This run uses the ASAP7 PDK with modified .lib files. The gates' delay, capacitance and power values were changed, so the results differ from those of the original ASAP7. The other PDK files (.lef, .gds, wire RC) are unchanged.

**src/rtl/remote_cmd_xmtr.sv**
```systemverilog
// Host-side UART command link: sends a 16-bit command as two 8N1 frames (high byte first)
// and receives single-byte responses. TX and RX paths run independently.
//   state  | meaning
//   C_IDLE | waiting for send_cmd
//   C_HIGH | high byte on the wire
//   C_LOW  | low byte on the wire
//   R_IDLE | waiting for a start edge on RX
//   R_RECV | sampling start, 8 data and stop bits
module remote_cmd_xmtr #(
  parameter int BAUD_DIV = 2604
) (
  input  logic        clk,
  input  logic        RST_n,
  input  logic        send_cmd,
  input  logic [15:0] cmd,
  output logic        TX,
  input  logic        RX,
  output logic        cmd_sent,
  output logic [7:0]  resp,
  output logic        resp_rdy
);

  localparam logic [11:0] BAUD_LAST = 12'(BAUD_DIV - 1);
  localparam logic [11:0] HALF_LAST = 12'(BAUD_DIV / 2 - 1);

  typedef enum logic [1:0] {C_IDLE, C_HIGH, C_LOW} cmd_state_t;
  typedef enum logic {R_IDLE, R_RECV} rx_state_t;

  cmd_state_t  cst_q, cst_d;
  logic [15:0] shadow_q, shadow_d;
  logic        cmd_sent_q, cmd_sent_d;
  logic        cmd_accept, tx_load, tx_done;
  logic [7:0]  tx_byte;

  logic        tx_busy_q, tx_busy_d;
  logic [9:0]  tx_shift_q, tx_shift_d;
  logic [11:0] tx_baud_q, tx_baud_d;
  logic [3:0]  tx_bit_q, tx_bit_d;

  logic        rx_meta_q, rx_sync_q, rx_prev_q;
  rx_state_t   rst_q, rst_d;
  logic [11:0] rx_baud_q, rx_baud_d;
  logic [3:0]  rx_bit_q, rx_bit_d;
  logic [7:0]  rx_shift_q, rx_shift_d;
  logic [7:0]  resp_q, resp_d;
  logic        resp_rdy_q, resp_rdy_d;
  logic        rx_fall, rx_clear, rx_done;

  always_comb begin
    cst_d      = cst_q;
    shadow_d   = shadow_q;
    cmd_sent_d = cmd_sent_q;
    cmd_accept = 1'b0;
    tx_load    = 1'b0;
    tx_byte    = 8'h00;
    case (cst_q)
      C_IDLE: if (send_cmd) begin
        cmd_accept = 1'b1;
        shadow_d   = cmd;
        cmd_sent_d = 1'b0;
        tx_load    = 1'b1;
        tx_byte    = cmd[15:8];
        cst_d      = C_HIGH;
      end
      C_HIGH: if (tx_done) begin
        tx_load = 1'b1;
        tx_byte = shadow_q[7:0];
        cst_d   = C_LOW;
      end
      C_LOW: if (tx_done) begin
        cmd_sent_d = 1'b1;
        cst_d      = C_IDLE;
      end
      default: cst_d = C_IDLE;
    endcase
  end

  // A load on the tx_done cycle restarts the frame directly, so bytes abut with no idle gap.
  assign tx_done = tx_busy_q && (tx_baud_q == 12'd0) && (tx_bit_q == 4'd0);

  always_comb begin
    tx_busy_d  = tx_busy_q;
    tx_shift_d = tx_shift_q;
    tx_baud_d  = tx_baud_q;
    tx_bit_d   = tx_bit_q;
    if (tx_load) begin
      tx_busy_d  = 1'b1;
      tx_shift_d = {1'b1, tx_byte, 1'b0};
      tx_baud_d  = BAUD_LAST;
      tx_bit_d   = 4'd9;
    end else if (tx_busy_q) begin
      if (tx_baud_q != 12'd0) begin
        tx_baud_d = tx_baud_q - 12'd1;
      end else if (tx_bit_q == 4'd0) begin
        tx_busy_d = 1'b0;
      end else begin
        tx_shift_d = {1'b1, tx_shift_q[9:1]};
        tx_bit_d   = tx_bit_q - 4'd1;
        tx_baud_d  = BAUD_LAST;
      end
    end
  end

  // Driven from reset-cleared flops so reset forces the line high without waiting for a clock.
  assign TX = ~tx_busy_q | tx_shift_q[0];

  assign rx_fall = rx_prev_q & ~rx_sync_q;

  always_comb begin
    rst_d      = rst_q;
    rx_baud_d  = rx_baud_q;
    rx_bit_d   = rx_bit_q;
    rx_shift_d = rx_shift_q;
    resp_d     = resp_q;
    rx_clear   = 1'b0;
    rx_done    = 1'b0;
    case (rst_q)
      R_IDLE: if (rx_fall) begin
        rst_d     = R_RECV;
        rx_baud_d = HALF_LAST;
        rx_bit_d  = 4'd0;
        rx_clear  = 1'b1;
      end
      R_RECV: begin
        if (rx_baud_q != 12'd0) begin
          rx_baud_d = rx_baud_q - 12'd1;
        end else begin
          rx_baud_d = BAUD_LAST;
          rx_bit_d  = rx_bit_q + 4'd1;
          if (rx_bit_q == 4'd0) begin
            if (rx_sync_q) rst_d = R_IDLE;
          end else if (rx_bit_q == 4'd9) begin
            resp_d  = rx_shift_q;
            rx_done = 1'b1;
            rst_d   = R_IDLE;
          end else begin
            rx_shift_d = {rx_sync_q, rx_shift_q[7:1]};
          end
        end
      end
      default: rst_d = R_IDLE;
    endcase
  end

  always_comb begin
    resp_rdy_d = resp_rdy_q;
    if (rx_done) resp_rdy_d = 1'b1;
    else if (rx_clear || cmd_accept) resp_rdy_d = 1'b0;
  end

  always_ff @(posedge clk or negedge RST_n) begin
    if (!RST_n) begin
      cst_q      <= C_IDLE;
      shadow_q   <= 16'h0000;
      cmd_sent_q <= 1'b0;
      tx_busy_q  <= 1'b0;
      tx_shift_q <= 10'h3FF;
      tx_baud_q  <= 12'd0;
      tx_bit_q   <= 4'd0;
      rx_meta_q  <= 1'b1;
      rx_sync_q  <= 1'b1;
      rx_prev_q  <= 1'b1;
      rst_q      <= R_IDLE;
      rx_baud_q  <= 12'd0;
      rx_bit_q   <= 4'd0;
      rx_shift_q <= 8'h00;
      resp_q     <= 8'h00;
      resp_rdy_q <= 1'b0;
    end else begin
      cst_q      <= cst_d;
      shadow_q   <= shadow_d;
      cmd_sent_q <= cmd_sent_d;
      tx_busy_q  <= tx_busy_d;
      tx_shift_q <= tx_shift_d;
      tx_baud_q  <= tx_baud_d;
      tx_bit_q   <= tx_bit_d;
      rx_meta_q  <= RX;
      rx_sync_q  <= rx_meta_q;
      rx_prev_q  <= rx_sync_q;
      rst_q      <= rst_d;
      rx_baud_q  <= rx_baud_d;
      rx_bit_q   <= rx_bit_d;
      rx_shift_q <= rx_shift_d;
      resp_q     <= resp_d;
      resp_rdy_q <= resp_rdy_d;
    end
  end

  assign cmd_sent = cmd_sent_q;
  assign resp     = resp_q;
  assign resp_rdy = resp_rdy_q;

endmodule

```
**config.mk**
```make
export PLATFORM = asap7
export DESIGN_NAME = remote_cmd_xmtr
export DESIGN_NICKNAME = d
export VERILOG_FILES = /design/src/rtl/remote_cmd_xmtr.sv
export SDC_FILE = /design/constraint.sdc
export NUM_CORES = 1
export LEC_CHECK = 0
export BC_NLDM_LIB_FILES = /design/modified/asap7sc7p5t_AO_RVT_FF_nldm_211120.lib /design/modified/asap7sc7p5t_INVBUF_RVT_FF_nldm_220122.lib /design/modified/asap7sc7p5t_OA_RVT_FF_nldm_211120.lib /design/modified/asap7sc7p5t_SIMPLE_RVT_FF_nldm_211120.lib /design/modified/asap7sc7p5t_SEQ_RVT_FF_nldm_220123.lib
export BUFFER_PORTS_ARGS = -buffer_cell BUFx2_ASAP7_75t_R
export CAP_MARGIN = 30
export CORE_AREA = 1 1 13.9 14.1
export CORNER = BC
export CTS_CLUSTER_SIZE = 14
export DETAILED_ROUTE_END_ITERATION = 8
export DIE_AREA = 0 0 14.9 15.1
export GPL_ROUTABILITY_DRIVEN = 0
export HOLD_SLACK_MARGIN = 12.0
export PLACE_DENSITY = 0.55
export SKIP_CTS_REPAIR_TIMING = 1
export SYNTH_ARGS = -nofsm -noshare
export SYNTH_HDL_FRONTEND = slang
export SYNTH_SLANG_ARGS = --single-unit
```
**constraint.sdc**
```tcl
# times in ps, capacitances in fF
create_clock -name clk -period 860 [get_ports clk]
set_clock_uncertainty 10 [all_clocks]
set_input_delay 172 -clock clk [delete_from_list [all_inputs] [get_ports clk]]
set_output_delay 172 -clock clk [all_outputs]
set_load 0.5 [all_outputs]
```
**asap7_excerpts/config.mk**
```make
# From asap7/config.mk (excerpt)
# The design's config.mk overrides what is set with ?=.
export DONT_USE_CELLS          = *x1p*_ASAP7* *xp*_ASAP7*
export DONT_USE_CELLS          += SDF* ICG*
export MIN_ROUTING_LAYER       ?= M2
export MIN_CLK_ROUTING_LAYER   ?= M4
export MAX_ROUTING_LAYER       ?= M7
```
**asap7_excerpts/tech.lef**
```lef
# From asap7/lef/asap7_tech_1x_201209.lef (excerpt)
LAYER M2
  TYPE ROUTING ;
  DIRECTION HORIZONTAL ;
  WIDTH 0.018 ;
  PITCH 0.045 0.036 ;
END M2
LAYER M3
  TYPE ROUTING ;
  DIRECTION VERTICAL ;
  PITCH 0.036 ;
  WIDTH 0.018 ;
END M3
LAYER M4
  TYPE ROUTING ;
  DIRECTION HORIZONTAL ;
  PITCH 0.048 ;
  WIDTH 0.024 ;
END M4
LAYER M5
  TYPE ROUTING ;
  DIRECTION VERTICAL ;
  PITCH 0.048 ;
  WIDTH 0.024 ;
END M5
LAYER M6
  TYPE ROUTING ;
  DIRECTION HORIZONTAL ;
  PITCH 0.064 ;
  WIDTH 0.032 ;
END M6
LAYER M7
  TYPE ROUTING ;
  DIRECTION VERTICAL ;
  PITCH 0.064 ;
  WIDTH 0.032 ;
  TYPE ROUTING ;
  DIRECTION VERTICAL ;
END M7
# From asap7/lef/asap7sc7p5t_28_R_1x_220121a.lef (excerpt)
SITE asap7sc7p5t
  CLASS CORE ;
  SIZE 0.054 BY 0.270 ;
END asap7sc7p5t
```
**asap7_excerpts/setRC.tcl**
```tcl
# From asap7/setRC.tcl (excerpt)
# Resistance in kohm and capacitance in fF, per um of wire. Final timing uses extracted values instead.
set_layer_rc -layer M2 -resistance 4.62311E-02 -capacitance 1.84542E-01
set_layer_rc -layer M3 -resistance 3.63251E-02 -capacitance 1.53955E-01
set_layer_rc -layer M4 -resistance 2.03083E-02 -capacitance 1.89434E-01
set_layer_rc -layer M5 -resistance 1.93005E-02 -capacitance 1.71593E-01
set_layer_rc -layer M6 -resistance 1.18619E-02 -capacitance 1.76146E-01
set_layer_rc -layer M7 -resistance 1.25311E-02 -capacitance 1.47030E-01
set_wire_rc -signal -resistance 3.23151E-02 -capacitance 1.73323E-01
set_wire_rc -clock -resistance 5.13971E-02 -capacitance 1.44549E-01
```
**asap7_excerpts/modified/cells.lib**
```liberty
/* modified .lib (not the original values) */
/* Excerpt of the modified library that the flow read. It holds, for a selection of cell families,
   the type with the most instances after synthesis (run 1). It also covers part of the worst setup
   path after layout (run 1). Some of that path's arcs have their delay table, with only the index
   points near the path's slews and loads. Where several tables fit an arc's edges, the slowest sets
   its delay; tables that set no delay on this path are left out. The other tables are samples, cut
   to their first index points. Units and nominal conditions, the same in each file, are given once.
   Everything else is left out. */
/* /design/modified/asap7sc7p5t_AO_RVT_FF_nldm_211120.lib (modified) */
library (asap7sc7p5t_AO_RVT_FF_nldm_211120) {
  delay_model : table_lookup;
  capacitive_load_unit (1,ff);
  leakage_power_unit : "1pW";
  time_unit : "1ps";
  voltage_unit : "1V";
  nom_voltage : 0.77;
  lu_table_template (delay_template_7x7_x1) {
    variable_1 : input_net_transition;
    variable_2 : total_output_net_capacitance;
  }
  power_lut_template (power_template_7x7_x1) {
    variable_1 : input_transition_time;
    variable_2 : total_output_net_capacitance;
  }
  cell (AO21x1_ASAP7_75t_R) {
    area : 0.08748;
    leakage_power () {
      value : 76.274;
    }
    pin (Y) {
      direction : output;
      function : "(A1 * A2) + (B)";
      internal_power () {
        related_pin : "B";
        when : "(!A1 * !A2)";
        rise_power (power_template_7x7_x1) {
          index_1 ("5, 10");
          index_2 ("0.72, 1.44");
          values ( \
            "0.209266, 0.219111", \
            "0.199218, 0.207319" \
          );
        }
      }
    }
    pin (A1) {
      direction : input;
      capacitance : 0.644808;
    }
    pin (A2) {
      direction : input;
      capacitance : 0.65954;
    }
    pin (B) {
      direction : input;
      capacitance : 0.659842;
    }
  }
  cell (AO22x2_ASAP7_75t_R) {
    area : 0.1458;
    pin (Y) {
      direction : output;
      function : "(A1 * A2) + (B1 * B2)";
      timing () {
        related_pin : "B2";
        timing_sense : positive_unate;
        timing_type : combinational;
        when : "(!A1 * A2 * B1)";
        cell_rise (delay_template_7x7_x1) {
          index_1 ("5, 10");
          index_2 ("1.44, 2.88");
          values ( \
            "18.9001, 22.0531", \
            "20.6066, 23.8338" \
          );
        }
      }
    }
    pin (A1) {
      direction : input;
      capacitance : 0.595612;
    }
    pin (A2) {
      direction : input;
      capacitance : 0.647341;
    }
    pin (B1) {
      direction : input;
      capacitance : 0.633756;
    }
    pin (B2) {
      direction : input;
      capacitance : 0.674717;
    }
  }
  cell (AOI21x1_ASAP7_75t_R) {
    area : 0.11664;
    pin (Y) {
      direction : output;
      function : "(!A1 * !B) + (!A2 * !B)";
      timing () {
        related_pin : "B";
        timing_sense : negative_unate;
        timing_type : combinational;
        when : "(A1 * !A2)";
        cell_fall (delay_template_7x7_x1) {
          index_1 ("160, 320");
          index_2 ("2.88, 5.76, 11.52, 23.04");
          values ( \
            "34.6773, 49.3266, 72.3082, 107.191", \
            "43.9856, 63.452, 94.1933, 140.648" \
          );
        }
      }
    }
    pin (A1) {
      direction : input;
      capacitance : 1.28938;
    }
    pin (A2) {
      direction : input;
      capacitance : 1.13336;
    }
    pin (B) {
      direction : input;
      capacitance : 1.29128;
    }
  }
}
/* /design/modified/asap7sc7p5t_INVBUF_RVT_FF_nldm_220122.lib (modified) */
library (asap7sc7p5t_INVBUF_RVT_FF_nldm_211120) {
  lu_table_template (delay_template_7x7_x1) {
    variable_1 : input_net_transition;
    variable_2 : total_output_net_capacitance;
  }
  cell (BUFx2_ASAP7_75t_R) {
    area : 0.0729;
    leakage_power () {
      value : 68.7131;
    }
    pin (Y) {
      direction : output;
      function : "A";
      timing () {
        related_pin : "A";
        timing_sense : positive_unate;
        timing_type : combinational;
        cell_rise (delay_template_7x7_x1) {
          index_1 ("5, 10");
          index_2 ("1.44, 2.88");
          values ( \
            "15.1429, 17.872", \
            "16.9625, 19.6846" \
          );
        }
      }
    }
    pin (A) {
      direction : input;
      capacitance : 0.525108;
    }
  }
  cell (INVx1_ASAP7_75t_R) {
    area : 0.04374;
    leakage_power () {
      value : 28.7023;
    }
    pin (Y) {
      direction : output;
      function : "!A";
    }
    pin (A) {
      direction : input;
      capacitance : 0.683716;
    }
  }
  cell (INVx4_ASAP7_75t_R) {
    area : 0.08748;
    pin (Y) {
      direction : output;
      function : "!A";
      timing () {
        related_pin : "A";
        timing_sense : negative_unate;
        timing_type : combinational;
        cell_rise (delay_template_7x7_x1) {
          index_1 ("20, 40, 80");
          index_2 ("2.88, 5.76, 11.52");
          values ( \
            "7.78145, 10.5641, 14.8571", \
            "10.312, 13.9881, 19.7678", \
            "13.8213, 18.8418, 26.5123" \
          );
        }
      }
    }
    pin (A) {
      direction : input;
      capacitance : 2.5933;
    }
  }
}
/* /design/modified/asap7sc7p5t_OA_RVT_FF_nldm_211120.lib (modified) */
library (asap7sc7p5t_OA_RVT_FF_nldm_211120) {
  lu_table_template (delay_template_7x7_x1) {
    variable_1 : input_net_transition;
    variable_2 : total_output_net_capacitance;
  }
  cell (OA21x2_ASAP7_75t_R) {
    area : 0.10206;
    leakage_power () {
      value : 76.9554;
    }
    pin (Y) {
      direction : output;
      function : "(A1 * B) + (A2 * B)";
      timing () {
        related_pin : "A1";
        timing_sense : positive_unate;
        timing_type : combinational;
        cell_rise (delay_template_7x7_x1) {
          index_1 ("5, 10");
          index_2 ("1.44, 2.88, 5.76");
          values ( \
            "20.0407, 23.2833, 28.8375", \
            "21.9133, 25.1567, 30.7066" \
          );
        }
      }
    }
    pin (A1) {
      direction : input;
      capacitance : 0.537971;
    }
    pin (A2) {
      direction : input;
      capacitance : 0.564186;
    }
    pin (B) {
      direction : input;
      capacitance : 0.553599;
    }
  }
}
/* /design/modified/asap7sc7p5t_SIMPLE_RVT_FF_nldm_211120.lib (modified) */
library (asap7sc7p5t_SIMPLE_RVT_FF_nldm_250407) {
  lu_table_template (delay_template_7x7) {
    variable_1 : input_net_transition;
    variable_2 : total_output_net_capacitance;
  }
  power_lut_template (power_template_7x7) {
    variable_1 : input_transition_time;
    variable_2 : total_output_net_capacitance;
  }
  cell (AND2x2_ASAP7_75t_R) {
    area : 0.08748;
    cell_leakage_power : 69.456;
    leakage_power () {
      value : 69.456;
    }
    pin (Y) {
      direction : output;
      function : "(A * B)";
      internal_power () {
        related_pin : "B";
        rise_power (power_template_7x7) {
          index_1 ("5, 10");
          index_2 ("1.44, 2.88");
          values ( \
            "0.750716, 0.775785", \
            "0.739365, 0.761277" \
          );
        }
      }
    }
    pin (A) {
      direction : input;
      capacitance : 0.497664;
    }
    pin (B) {
      direction : input;
      capacitance : 0.50777;
    }
  }
  cell (AND2x4_ASAP7_75t_R) {
    area : 0.1458;
    pin (Y) {
      direction : output;
      function : "(A * B)";
      timing () {
        related_pin : "A";
        timing_sense : positive_unate;
        timing_type : combinational;
        cell_fall (delay_template_7x7) {
          index_1 ("40, 80, 160");
          index_2 ("5.76, 11.52");
          values ( \
            "46.2204, 52.9716", \
            "59.0959, 66.1012", \
            "77.6879, 85.2302" \
          );
        }
      }
    }
    pin (A) {
      direction : input;
      capacitance : 0.992895;
    }
    pin (B) {
      direction : input;
      capacitance : 0.956824;
    }
  }
  cell (AND3x2_ASAP7_75t_R) {
    area : 0.10206;
    pin (Y) {
      direction : output;
      function : "(A * B * C)";
      timing () {
        related_pin : "C";
        timing_sense : positive_unate;
        timing_type : combinational;
        cell_rise (delay_template_7x7) {
          index_1 ("5, 10");
          index_2 ("23.04, 46.08");
          values ( \
            "91.1784, 144.006", \
            "92.3773, 145.222" \
          );
        }
      }
    }
    pin (A) {
      direction : input;
      capacitance : 0.575631;
    }
    pin (B) {
      direction : input;
      capacitance : 0.538855;
    }
    pin (C) {
      direction : input;
      capacitance : 0.568056;
    }
  }
  cell (NAND2x1_ASAP7_75t_R) {
    area : 0.08748;
    cell_leakage_power : 48.9253;
    leakage_power () {
      value : 48.9253;
    }
    pin (Y) {
      direction : output;
      function : "(!A) + (!B)";
      timing () {
        related_pin : "A";
        timing_sense : negative_unate;
        timing_type : combinational;
        cell_rise (delay_template_7x7) {
          index_1 ("5, 10");
          index_2 ("0.72, 1.44");
          values ( \
            "7.59984, 9.56206", \
            "9.2061, 11.18" \
          );
        }
      }
    }
    pin (A) {
      direction : input;
      capacitance : 1.12214;
    }
    pin (B) {
      direction : input;
      capacitance : 1.12377;
    }
  }
  cell (NOR2x1_ASAP7_75t_R) {
    area : 0.08748;
    cell_leakage_power : 26.1476;
    leakage_power () {
      value : 26.1476;
    }
    pin (Y) {
      direction : output;
      function : "(!A * !B)";
      timing () {
        related_pin : "A";
        timing_sense : negative_unate;
        timing_type : combinational;
        cell_rise (delay_template_7x7) {
          index_1 ("5, 10, 20");
          index_2 ("0.72, 1.44, 2.88");
          values ( \
            "6.72714, 8.60009, 12.2633", \
            "7.93548, 9.86821, 13.5498", \
            "9.49221, 11.7966, 15.8874" \
          );
        }
      }
    }
    pin (A) {
      direction : input;
      capacitance : 1.25286;
    }
    pin (B) {
      direction : input;
      capacitance : 1.26982;
    }
  }
  cell (OR3x1_ASAP7_75t_R) {
    area : 0.08748;
    cell_leakage_power : 50.2366;
    leakage_power () {
      value : 50.2366;
    }
    pin (Y) {
      direction : output;
      function : "(A) + (B) + (C)";
      timing () {
        related_pin : "A";
        timing_sense : positive_unate;
        timing_type : combinational;
        cell_rise (delay_template_7x7) {
          index_1 ("5, 10, 20");
          index_2 ("0.72, 1.44");
          values ( \
            "13.081, 15.8066", \
            "14.9238, 17.6528", \
            "17.4408, 20.2091" \
          );
        }
      }
    }
    pin (A) {
      direction : input;
      capacitance : 0.607936;
    }
    pin (B) {
      direction : input;
      capacitance : 0.570264;
    }
    pin (C) {
      direction : input;
      capacitance : 0.601029;
    }
  }
  cell (TIEHIx1_ASAP7_75t_R) {
    area : 0.04374;
    cell_leakage_power : 0.406478;
    leakage_power () {
      value : 0.406478;
    }
    pin (H) {
      direction : output;
      function : "1";
    }
  }
  cell (XNOR2x2_ASAP7_75t_R) {
    area : 0.16038;
    cell_leakage_power : 100.337;
    leakage_power () {
      value : 100.337;
    }
    pin (Y) {
      direction : output;
      function : "(A * B) + (!A * !B)";
      timing () {
        related_pin : "A";
        timing_sense : non_unate;
        timing_type : combinational;
        cell_rise (delay_template_7x7) {
          index_1 ("5, 10");
          index_2 ("1.44, 2.88");
          values ( \
            "35.6647, 39.5646", \
            "37.652, 41.5612" \
          );
        }
      }
    }
    pin (A) {
      direction : input;
      capacitance : 0.952371;
    }
    pin (B) {
      direction : input;
      capacitance : 0.892619;
    }
  }
}
/* /design/modified/asap7sc7p5t_SEQ_RVT_FF_nldm_220123.lib (modified) */
library (asap7sc7p5t_SEQ_RVT_FF_nldm_220123) {
  lu_table_template (delay_template_7x7) {
    variable_1 : input_net_transition;
    variable_2 : total_output_net_capacitance;
  }
  power_lut_template (passive_power_template_7x1) {
    variable_1 : input_transition_time;
  }
  cell (DFFASRHQNx1_ASAP7_75t_R) {
    area : 0.37908;
    leakage_power () {
      value : 188.764;
    }
    pin (QN) {
      direction : output;
      function : "IQN";
      timing () {
        related_pin : "CLK";
        timing_sense : non_unate;
        timing_type : rising_edge;
        cell_rise (delay_template_7x7) {
          index_1 ("5, 10");
          index_2 ("0.72, 1.44, 2.88");
          values ( \
            "37.3133, 40.8806, 46.7685", \
            "38.8436, 42.421, 48.3117" \
          );
        }
      }
    }
    pin (CLK) {
      direction : input;
      capacitance : 0.483026;
      internal_power () {
        when : "(!D * !RESETN * !SETN * !QN)";
        rise_power (passive_power_template_7x1) {
          index_1 ("5, 10, 20");
          values ( \
            "0.364605, 0.359329, 0.354219" \
          );
        }
      }
    }
    pin (D) {
      direction : input;
      capacitance : 0.598492;
    }
    pin (RESETN) {
      direction : input;
      capacitance : 0.770793;
    }
    pin (SETN) {
      direction : input;
      capacitance : 1.11788;
    }
    ff (IQN,IQNN) {
      clear : "!SETN";
      clocked_on : "CLK";
      next_state : "!D";
      preset : "!RESETN";
    }
  }
}
```
# results with the modified .lib
; Cells and area after synthesis (run 1), for the excerpt's cell types
[synth_cells_by_type]
columns = cell_type, count, area_um2
row1 = DFFASRHQNx1, 74, 28.052
row2 = INVx1, 42, 1.837
row3 = AO21x1, 37, 3.237
row4 = AND2x2, 28, 2.449
row5 = NAND2x1, 28, 2.449
row6 = AOI21x1, 24, 2.799
row7 = BUFx2, 21, 1.531
row8 = OA21x2, 18, 1.837
row9 = NOR2x1, 14, 1.225
row10 = OR3x1, 13, 1.137
row11 = XNOR2x2, 3, 0.481
row12 = AND2x4, 1, 0.146
row13 = AO22x2, 1, 0.146
row14 = INVx4, 1, 0.087
row15 = TIEHIx1, 1, 0.044
row16 = types not in the excerpt (21), 74, 8.996
row17 = all cells, 380, 56.454

; Slew, load and delay along the final worst setup path (run 1)
; Loads are pin plus wire capacitance. Wire resistance can move a delay away from a plain table lookup.
[layout_path_start]
kind = input to register
port_arrival_ps = 172.0
[layout_path_arcs]
columns = cell_type, pins, edge_in_out, input_wire_delay_ps, input_slew_ps, load_fF, cell_delay_ps
row1 = BUFx2, A -> Y, rise -> rise, 0.1, 0.2, 0.66, 11.9
row2 = AND3x2, C -> Y, rise -> rise, 0.1, 6.2, 35.48, 115.2
row3 = AOI21x1, B -> Y, rise -> fall, 3.8, 204.7, 7.93, 62.5
row4 = AND2x4, A -> Y, fall -> fall, 0.5, 86.8, 5.97, 60.5
row5 = INVx4, A -> Y, fall -> rise, 1.1, 23.6, 1.46, 6.8
row6 = AO22x2, B2 -> Y, rise -> rise, 0.1, 7.6, 0.68, 18.1
[layout_path_end]
arrival_time_ps = 452.6
required_ps = 892.6
path_slack_ps = 440.0

# results with the modified .lib
==> run_results.csv, run 1 <==
group,metric,value,unit
routing,wl_per_cell,1.72,microns
clock_network,cts_htree_levels,3,
setup_path,critPathMaxStageDelay,115,ps
global_routing,grt_max_degree,50,
logic_synthesis,yosysWarnings,1,
logic_synthesis,ys_seq_area_share,49.7,%
die,coreArea,167,sq um
logic_synthesis,synth_area_per_cell,0.149,sq um
die,row_count,48,
place,portBuffers,30,
hold_path,min_from,"rx_meta_q",
finish,layout.nets,493,
sta,maxSlewHeadroom,35.4,%
clock_network,clk_pin_slew_worst_paths,20,ps
job,drv_cap,0,
clock_network,cts_buffers,9,
routing,wl_m4,58,microns
die,die_x,14.9,microns
sta,hold_viol,0,
outcome,outcome,"complete, no violations",
place,dpl_cell_area,63.1,sq um
place,hpwl,693,microns
setup_path,path_buf_inv,2,
logic_synthesis,synth.cell_area,56.5,sq um
sta,holdWs,19.5,ps
pwr,leakagePower,25.6,nW
logic_synthesis,yosysTopAreaCell,"DFFASRHQNx1",
clock_network,cts_sinks,74,
logic_synthesis,synth-simple-area-share,21.9,%
sta,finalSetupViolations,0,
global_routing,grt_pass1_vias,3487,
hold_path,min_path_type,"reg -> reg",
logic_synthesis,async_reset_ff_share,100,%
global_routing,grt_pass1_wl,1.64,mm
setup_path,crit_fanout,33,
sta,min_period,420,ps
setup_path,required,893,ps
logic_synthesis,synthDistinctLibCells,36,
pwr,max-vdd-ir-drop,1.52,mV
die,start_util,33.9,%
routing,wirelength,987,microns
logic_synthesis,yosys-top-cells-count,"74 x DFFASRHQNx1, 42 x INVx1, 37 x AO21x1",
routing,ant_nets,0,
logic_synthesis,synth_compound_area_share,20.5,%
global_routing,grtUsageTotal,5.58,%
setup_path,r2r_cells,6,
routing,drcViolationCount,0,
logic_synthesis,synth_top_area_share,49.7,%
setup_path,cp-start-kind,"primary input",
logic_synthesis,synthTopCellsByArea,"DFFASRHQNx1 50%, AO21x1 5.7%, AOI21x1 5.0%",
finish,areaGrowthSynthToFinish,14.2,%
routing,drt-m2-wl,399,microns
die,die_h,15.1,microns
logic_synthesis,synth_flop_cell,"DFFASRHQNx1",
die,io_pins,31,
clock_network,ctsRootBufferMaster,"BUFx4",
global_routing,grt-ovfl-total,0,
setup_path,rrSetupSlack,482,ps
setup_path,cp.arrival,453,ps
finish,diodes,0,
die,die_area,225,sq um
routing,wl_m3,501,microns
sta,rsz0062_at_grt,"false",
hold_path,min_to,"rx_sync_q",
setup_path,r2r_start,"tx_baud_q[1]",
logic_synthesis,synth_xor_area_share,1.42,%
finish,drive_gt1_share,23.6,%
routing,first_iter_violations,74,
setup_path,r2r_end,"tx_baud_q[9]",
logic_synthesis,synth_comb_area_leader,"simple AND/OR/NAND/NOR gates",
sta,fin_setup_tns,0,ps
sta,fin_crit_sh,48.8,%
routing,firstDrtPassIters,4,
setup_path,path_cells,"BUFx2, AND3x2, AOI21x1, AND2x4, INVx4, AO22x2",
setup_path,endpoint_kind,"register",
sta,maxSlewViolCount,0,
routing,via_per_inst,6.41,
clock_network,clk_latency,56,ps
clock_network,cts_buffer_depth,2,
logic_synthesis,netlist_instances,380,
logic_synthesis,yosysMostFrequentCell,"DFFASRHQNx1",
setup_path,slowest_stage,"AND3x2",
sta,worst_pin_slew,207,ps
sta,fmax,2.38,GHz
clock_network,cts_tree,"built",
hold_path,min_path_cells,1,
routing,via_count,3678,
finish,final_cell_area,64.4,sq um
logic_synthesis,ys_ff_latch,74,
pwr,p_per_area,6620,mW/mm^2
setup_path,crit_type,"in -> reg",
logic_synthesis,synth-adder-area-share,0,%
setup_path,critical_path.top_delay_family,"simple AND/OR/NAND/NOR gates",
## logic make-up (layout without fill, tap and decap cells)
group                  after synthesis  in the layout
AND/OR/NAND/NOR                    128            128
AO/OA/AOI/OAI                      107            107
flip-flops                          74             74
buffers and inverters               65             90
XOR/XNOR                             5              5
other                                1             74
## sequential cells by signal (all words and copies together), names as in the netlist, 2 cells and up
register / flops
shadow_q: 8
tx_baud_q: 12
tx_bit_q: 4
rx_baud_q: 12
rx_bit_q: 4
resp: 8
rx_shift_q: 8
cst_q: 2
tx_shift_q: 9
## stage by stage
step / power [W] / utilization, % / setup WS, ps / instances
6_report: 0.000427 / 38.7 / 440 / 574
5_1_grt: 0.000441 / 38.7 / 438 / 574
4_1_cts: 0.000429 / 38.7 / 441 / 574
3_5_place_dp: 0.000341 / 37.9 / 382 / 558
3_3_place_gp: 0.000340 / 37.9 / 384 / 558
2_1_floorplan: 0.000329 / - / 516 / 453
## placed cells by master (no fill, tap or decap), types with 14 or more instances in the layout
cell type	count
AO21x1	37
AND3x1	18
AOI21x1	24
NOR2x1	14
AND2x2	28
TIEHIx1	74
NAND2x1	28
OA21x2	18
INVx1	42
DFFASRHQNx1	74
BUFx2	31
## how the worst max path moves through the flow
stage                        start           end  slack [ps]  cells after the start
after floorplan           send_cmd  tx_baud_q[9]         516                      6
after global placement    send_cmd  tx_baud_q[9]         384                      6
after detailed placement  send_cmd  tx_baud_q[9]         382                      6
after CTS                 send_cmd  tx_baud_q[9]         441                      6
after global routing      send_cmd  tx_baud_q[9]         438                      6
final                     send_cmd  tx_baud_q[9]         440                      6
## cell type report
class	instances	area [sq um]
Fill cell	841	102
Sequential cell	74	28.1
Multi-Input combinational cell	240	24.8
Tie cell	74	3.24
Tap cell	96	2.80
Timing Repair Buffer	31	2.27
Inverter	43	1.92
Clock buffer	10	0.991
Clock inverter	6	0.394
## routing by layer
metal | global-route usage [%] | share of wire, % | vias to the layer above
M1 | - | - | 1397
M7 | 0 | 0 | -
M6 | 0 | 0 | 0
M5 | 1.78 | 2.7 | 0
M3 | 11.5 | 51 | 139
M2 | 11.9 | 40 | 2105
M4 | 2.08 | 5.9 | 37
## worst reg2reg max path, stage by stage, from the launching register on
cell	delay (ps)
DFFASRHQNx1	58
AND5x2	64
AND3x1	89
AOI21x1	57
AND2x4	61
INVx4	8
AO22x2	18
## where the power goes
group	switching, W	internal, W	total (W)
Sequential	0.0000393	0.000161	0.000201
Clock	0.0000455	0.0000429	0.0000885
Combinational	0.0000487	0.0000888	0.000138
No activity file was read; power rests on OpenSTA's default activity.
==> run 2: changes to the inputs <==
--- a/config.mk
+++ b/config.mk
@@ -5,17 +5,18 @@
 export SDC_FILE = /design/constraint.sdc
 export NUM_CORES = 1
 export LEC_CHECK = 0
+export ABC_AREA = 1
 export BC_NLDM_LIB_FILES = /design/modified/asap7sc7p5t_AO_RVT_FF_nldm_211120.lib /design/modified/asap7sc7p5t_INVBUF_RVT_FF_nldm_220122.lib /design/modified/asap7sc7p5t_OA_RVT_FF_nldm_211120.lib /design/modified/asap7sc7p5t_SIMPLE_RVT_FF_nldm_211120.lib /design/modified/asap7sc7p5t_SEQ_RVT_FF_nldm_220123.lib
 export BUFFER_PORTS_ARGS = -buffer_cell BUFx2_ASAP7_75t_R
 export CAP_MARGIN = 30
-export CORE_AREA = 1 1 13.9 14.1
+export CORE_AREA = 1 1 14.5 14.7
 export CORNER = BC
 export CTS_CLUSTER_SIZE = 14
 export DETAILED_ROUTE_END_ITERATION = 8
-export DIE_AREA = 0 0 14.9 15.1
+export DIE_AREA = 0 0 15.5 15.7
 export GPL_ROUTABILITY_DRIVEN = 0
 export HOLD_SLACK_MARGIN = 12.0
-export PLACE_DENSITY = 0.55
+export PLACE_DENSITY = 0.57
 export SKIP_CTS_REPAIR_TIMING = 1
 export SYNTH_ARGS = -nofsm -noshare
 export SYNTH_HDL_FRONTEND = slang
==> constraint.sdc (replaced) <==
# times in ps, capacitances in fF
create_clock -name clk -period 345 [get_ports clk]
set_clock_uncertainty 10 [all_clocks]
set_input_delay 69 -clock clk [delete_from_list [all_inputs] [get_ports clk]]
set_output_delay 69 -clock clk [all_outputs]
set_load 0.5 [all_outputs]
# results with the modified .lib
==> run 2 against run 1 <==
  * Worst hold slack worse by 2.3 ps
  * Utilization is 1.3 points higher
  * Synthesized cell count is 15% higher
  * Sequential power is 140% higher
==> run_results.csv, run 2 <==
group,metric,value,unit
routing,ant_nets,0,
outcome,outcome,"complete, no violations",
setup_path,slowest_stage,"DFFASRHQNx1",
routing,via_per_inst,5.68,
die,die_x,15.5,microns
global_routing,grt_max_degree,26,
logic_synthesis,yosysWarnings,1,
setup_path,crit_fanout,11,
setup_path,crit_type,"reg -> reg",
sta,fmax,3.51,GHz
clock_network,clk_latency,57,ps
routing,wl_m4,46,microns
finish,final_cell_area,72.7,sq um
sta,min_period,285,ps
setup_path,required,378,ps
logic_synthesis,netlist_instances,436,
setup_path,path_cells,"NAND2x2, NOR2x1, NAND3x2, NOR3x2, NAND2x2, NAND2x2, NOR2x1, NAND2x1, NAND2x1",
finish,diodes,0,
clock_network,cts_tree,"built",
clock_network,cts_htree_levels,3,
logic_synthesis,synth.cell_area,62.0,sq um
logic_synthesis,async_reset_ff_share,100,%
place,hpwl,718,microns
routing,first_iter_violations,63,
place,dp_slack,63.1,ps
setup_path,r2r_start,"tx_baud_q[9]",
die,start_util,34.2,%
setup_path,cp-start-kind,"register",
finish,reg_top3,"rx_baud_q (12), tx_baud_q (12), tx_shift_q (9)",
die,die_area,243,sq um
setup_path,cp.arrival,317,ps
routing,wl_per_cell,1.47,microns
clock_network,ctsRootBufferMaster,"BUFx4",
setup_path,endpoint_kind,"register",
finish,regArea,28.1,sq um
logic_synthesis,synthDistinctLibCells,29,
global_routing,grt_pass1_vias,3611,
logic_synthesis,yosys-top-cells-count,"91 x NAND2x1, 74 x DFFASRHQNx1, 66 x NOR2x1",
setup_path,path_buf_inv,0,
clock_network,cts_buffers,9,
routing,wirelength,968,microns
die,coreArea,182,sq um
finish,layout.nets,574,
logic_synthesis,synthTopCellsByArea,"DFFASRHQNx1 45%, NAND2x1 13%, NOR2x1 9.3%",
place,dpl_cell_area,70.1,sq um
setup_path,rrSetupSlack,60,ps
logic_synthesis,synth_area_per_cell,0.142,sq um
global_routing,grt-ovfl-total,0,
sta,hold_viol,0,
pwr,leakagePower,27.5,nW
finish,fill_cells,910,
sta,finalSetupViolations,0,
pwr,p_per_area,17600,mW/mm^2
routing,firstDrtPassIters,3,
die,row_count,50,
sta,fin_setup_tns,0,ps
job,drv_cap,0,
sta,maxSlewHeadroom,69.3,%
routing,wl_m3,466,microns
logic_synthesis,synth_flop_cell,"DFFASRHQNx1",
sta,fin_ws,60.5,ps
logic_synthesis,ys_seq_area_share,45.2,%
logic_synthesis,yosysMostFrequentCell,"NAND2x1",
setup_path,r2r_end,"tx_baud_q[3]",
logic_synthesis,yosysTopAreaCell,"DFFASRHQNx1",
hold_path,min_from,"cmd[0]",
routing,drcViolationCount,0,
setup_path,critPathMaxStageDelay,61,ps
setup_path,r2r_cells,9,
clock_network,cts_sinks,74,
logic_synthesis,synth_top_area_share,45.2,%
clock_network,cts_buffer_depth,2,
setup_path,cpMostUsedCell,"NAND2x2",
die,io_pins,31,
clock_network,clk_pin_slew_worst_paths,23,ps
routing,via_count,3744,
finish,final_common_cell,"NAND2x1",
finish,fin_cells,659,
sta,rsz0062_at_grt,"false",
hold_path,min_path_cells,2,
sta,worst_pin_slew,98.4,ps
logic_synthesis,ys_ff_latch,74,
sta,fin_crit_sh,82.5,%
pwr,fin_total_pwr,0.00128,W
finish,drive_gt1_share,19.5,%
finish,areaGrowthSynthToFinish,17.2,%
routing,drt-m2-wl,421,microns
sta,maxSlewViolCount,0,
pwr,max-vdd-ir-drop,4.94,mV
global_routing,grtUsageTotal,5.17,%
setup_path,critical_path.top_delay_family,"simple AND/OR/NAND/NOR gates",
place,placed_cells,638,
global_routing,grt_pass1_wl,1.64,mm
finish,final_cell_mix,"91 x NAND2x1, 74 x DFFASRHQNx1, 74 x TIEHIx1, 66 x NOR2x1, 65 x INVx1",
hold_path,min_path_type,"in -> reg",
finish,multi_input_area,29.8,sq um
place,portBuffers,30,
die,die_h,15.7,microns
hold_path,min_to,"shadow_q[0]",
-- run 2: area by class of cell --
type | instances | share of cell area [%]
clock inverter | 4 | 0.441
timing repair buffer | 43 | 4.55
multi-input combinational | 283 | 41.0
sequential | 74 | 38.6
tap | 100 | 4.01
inverter | 69 | 4.41
tie | 74 | 4.45
clock buffer | 12 | 2.57
-- run 2: kinds of logic (layout without fill, tap and decap cells) --
group | after synthesis | count (layout) | share of synthesized area (%)
AND/OR/NAND/NOR | 199 | 199 | 32.3
other | 1 | 74 | 0.0705
flip-flops | 74 | 74 | 45.2
AO/OA/AOI/OAI | 69 | 69 | 11.9
XOR/XNOR | 15 | 15 | 3.88
buffers and inverters | 78 | 128 | 6.68
-- run 2: how the worst max path moves through the flow --
stage	startpoint	end	slack [ps]	cells after the start
3_5_place_dp	tx_baud_q[0]	tx_baud_q[3]	63	9
2_1_floorplan	tx_baud_q[0]	tx_shift_q[1]	98	10
4_1_cts	tx_baud_q[9]	tx_baud_q[3]	59	9
6_report	tx_baud_q[9]	tx_baud_q[3]	60	9
5_1_grt	tx_baud_q[9]	tx_baud_q[3]	49	9
3_3_place_gp	tx_baud_q[0]	tx_baud_q[3]	67	9
-- run 2: report_power, final --
| group | switching [W] | internal (W) |
|---|---|---|
| Combinational | 0.000206 | 0.000263 |
| Clock | 0.000121 | 0.000215 |
| Sequential | 0.0000832 | 0.000395 |
| Total | 0.000410 | 0.000872 |
-- run 2: through the flow --
stage	hold WS, ps	util, %
floorplan	20.6	-
global placement	20.6	38.6
detailed placement	21.8	38.6
CTS	-1.76	39.8
global route	12.8	40.0
finish	17.3	40.0
-- run 2: layer usage --
layer	vias to the layer above	part of all wire (%)	GRT usage, %
M1	1491	-	-
M6	0	0	0
M3	119	48	10.1
M4	31	4.8	1.83
M2	2103	43	11.5
M5	0	3.4	1.86
M7	-	0	0
==> run 3: changes to the inputs <==
==> constraint.sdc (replaced) <==
# times in ps, capacitances in fF
create_clock -name clk -period 250 [get_ports clk]
set_clock_uncertainty 10 [all_clocks]
set_input_delay 50 -clock clk [delete_from_list [all_inputs] [get_ports clk]]
set_output_delay 50 -clock clk [all_outputs]
set_load 0.5 [all_outputs]
# results with the modified .lib
==> run 3 against run 2 <==
  * Sequential share of layout area is 1.5 points lower
  * First-iteration DRC count is 22% higher
  * Clock-buffer cell count stayed put
  * Sequential cell count stayed put
  * Fmax is 17% higher
  * Clock power is 9.3% lower
  * Worst hold slack worse by 2.7 ps
  * Setup slack worse by 54 ps
  * Final area is 4.0% higher
  * Non-clock buffer count is 37 higher
  * Die area stayed put
  * Sequential power is 33% higher
  * Critical endpoint is now tx_baud_q[5]
==> run_results.csv, run 3 (same netlist as run 2, synthesis figures left out) <==
group,metric,value,unit
setup_path,required,281,ps
setup_path,r2r_cells,10,
place,portBuffers,30,
sta,fin_crit_sh,97.2,%
finish,fin_cells,696,
die,row_count,50,
clock_network,cts_tree,"built",
die,io_pins,31,
sta,fmax,4.11,GHz
die,die_x,15.5,microns
routing,drcViolationCount,0,
finish,reg_top3,"rx_baud_q (12), tx_baud_q (12), tx_shift_q (9)",
hold_path,min_from,"cmd[9]",
finish,final_core_utilization,41.6,%
finish,final_common_cell,"NAND2x1",
finish,final_cell_mix,"92 x NAND2x1, 74 x DFFASRHQNx1, 74 x TIEHIx1, 65 x INVx1, 64 x NOR2x1",
global_routing,grt_max_degree,21,
global_routing,grt_pass1_vias,3775,
setup_path,cp.arrival,274,ps
setup_path,r2r_start,"tx_baud_q[4]",
routing,first_iter_violations,77,
die,die_area,243,sq um
sta,rsz0062_at_grt,"false",
finish,layout.nets,612,
clock_network,cts_htree_levels,3,
routing,wirelength,1.00,mm
die,start_util,34.2,%
routing,wl_m4,52,microns
global_routing,grt_pass1_wl,1.69,mm
setup_path,cp-endpoint,"tx_baud_q[5]",
routing,wl_m3,512,microns
sta,maxSlewHeadroom,81.2,%
setup_path,r2r_end,"tx_baud_q[5]",
sta,fin_setup_tns,0,ps
global_routing,grtUsageTotal,5.31,%
clock_network,cts_sinks,74,
setup_path,cp-start-kind,"register",
setup_path,endpoint_kind,"register",
sta,worst_pin_slew,60.3,ps
pwr,p_per_area,22400,mW/mm^2
outcome,outcome,"complete, no violations",
setup_path,worstSetupStartpoint,"tx_baud_q[4]",
finish,drive_gt1_share,24.8,%
global_routing,grt-ovfl-total,0,
pwr,max-vdd-ir-drop,5.16,mV
setup_path,crit_type,"reg -> reg",
routing,drt-m2-wl,410,microns
sta,holdWs,14.5,ps
clock_network,clk_pin_slew_worst_paths,20,ps
sta,hold_viol,0,
sta,finalSetupViolations,0,
place,hpwl,745,microns
clock_network,ctsRootBufferMaster,"BUFx4",
hold_path,min_path_cells,5,
finish,diodes,0,
sta,maxSlewViolCount,0,
routing,wl_per_cell,1.44,microns
place,placed_cells,661,
routing,via_count,3834,
setup_path,crit_fanout,7,
sta,fin_ws,6.90,ps
die,coreArea,182,sq um
sta,min_period,243,ps
routing,via_per_inst,5.51,
clock_network,cts_buffers,9,
hold_path,min_path_type,"in -> reg",
finish,areaGrowthSynthToFinish,21.9,%
job,drv_cap,0,
die,die_h,15.7,microns
pwr,leakagePower,29.9,nW
clock_network,cts_buffer_depth,2,
clock_network,clk_latency,55,ps
setup_path,rrSetupSlack,7,ps
routing,firstDrtPassIters,2,
place,dp_slack,5.94,ps
routing,ant_nets,0,
==> run 3: cell types whose count changed in the layout (fill, tap and decap cells not counted), sizes merged <==
cell | before | now
BUF | 55 | 92
INV | 73 | 72
NAND2 | 99 | 100
==> run 3: power by group <==
part	internal [W]	switching (W)	leakage (nW)	total (W)
Sequential	0.000545	0.0000910	8.12	0.000636
Combinational	0.000432	0.000321	21.0	0.000753
Clock	0.000158	0.000146	0.779	0.000304
==> run 3: worst max-delay path: stages, from the launching register on <==
cell and delay (ps):
DFFASRHQNx1 47, NAND2x1 15, NOR2x1 17, NAND3x2 22
BUFx3 23, INVx1 9, NAND2x1 13, NAND2x2 17
BUFx4f 24, OA21x2 23, NAND2x1 7
==> run 3: worst min-delay path by stage <==
stage / to
2_1_floorplan: rx_meta_q
3_3_place_gp: rx_sync_q
3_5_place_dp: rx_sync_q
4_1_cts: rx_meta_q
5_1_grt: shadow_q[7]
6_report: tx_shift_q[2]
==> run 3: area by class of cell <==
class                   instances  area (sq um)
inverters                      69          3.22
clock inverters                 3         0.190
tie cells                      74          3.24
clock buffers                  12          1.18
flip-flops and latches         74          28.1
well taps                     100          2.92
repair buffers                 80          6.66
multi-input cells             284          30.1
fillers                       929           106
==> run 3: stage by stage <==
stage,power (W),instance area (sq um)
global route,0.00175,75.6
detailed placement,0.00139,72.4
CTS,0.00170,73.7
global placement,0.00139,72.4
floorplan,0.00127,65.2
finish,0.00169,75.6
==> run 3: routing by layer <==
metal  part of all wire (%)  global-route usage [%]  vias up
M1                        -                       -     1566
M2                       41                    11.5     2128
M3                       51                    11.0      109
M4                      5.2                    1.65       31
M5                      2.9                    1.71        0
M6                        0                       0        0
M7                        0                       0        -
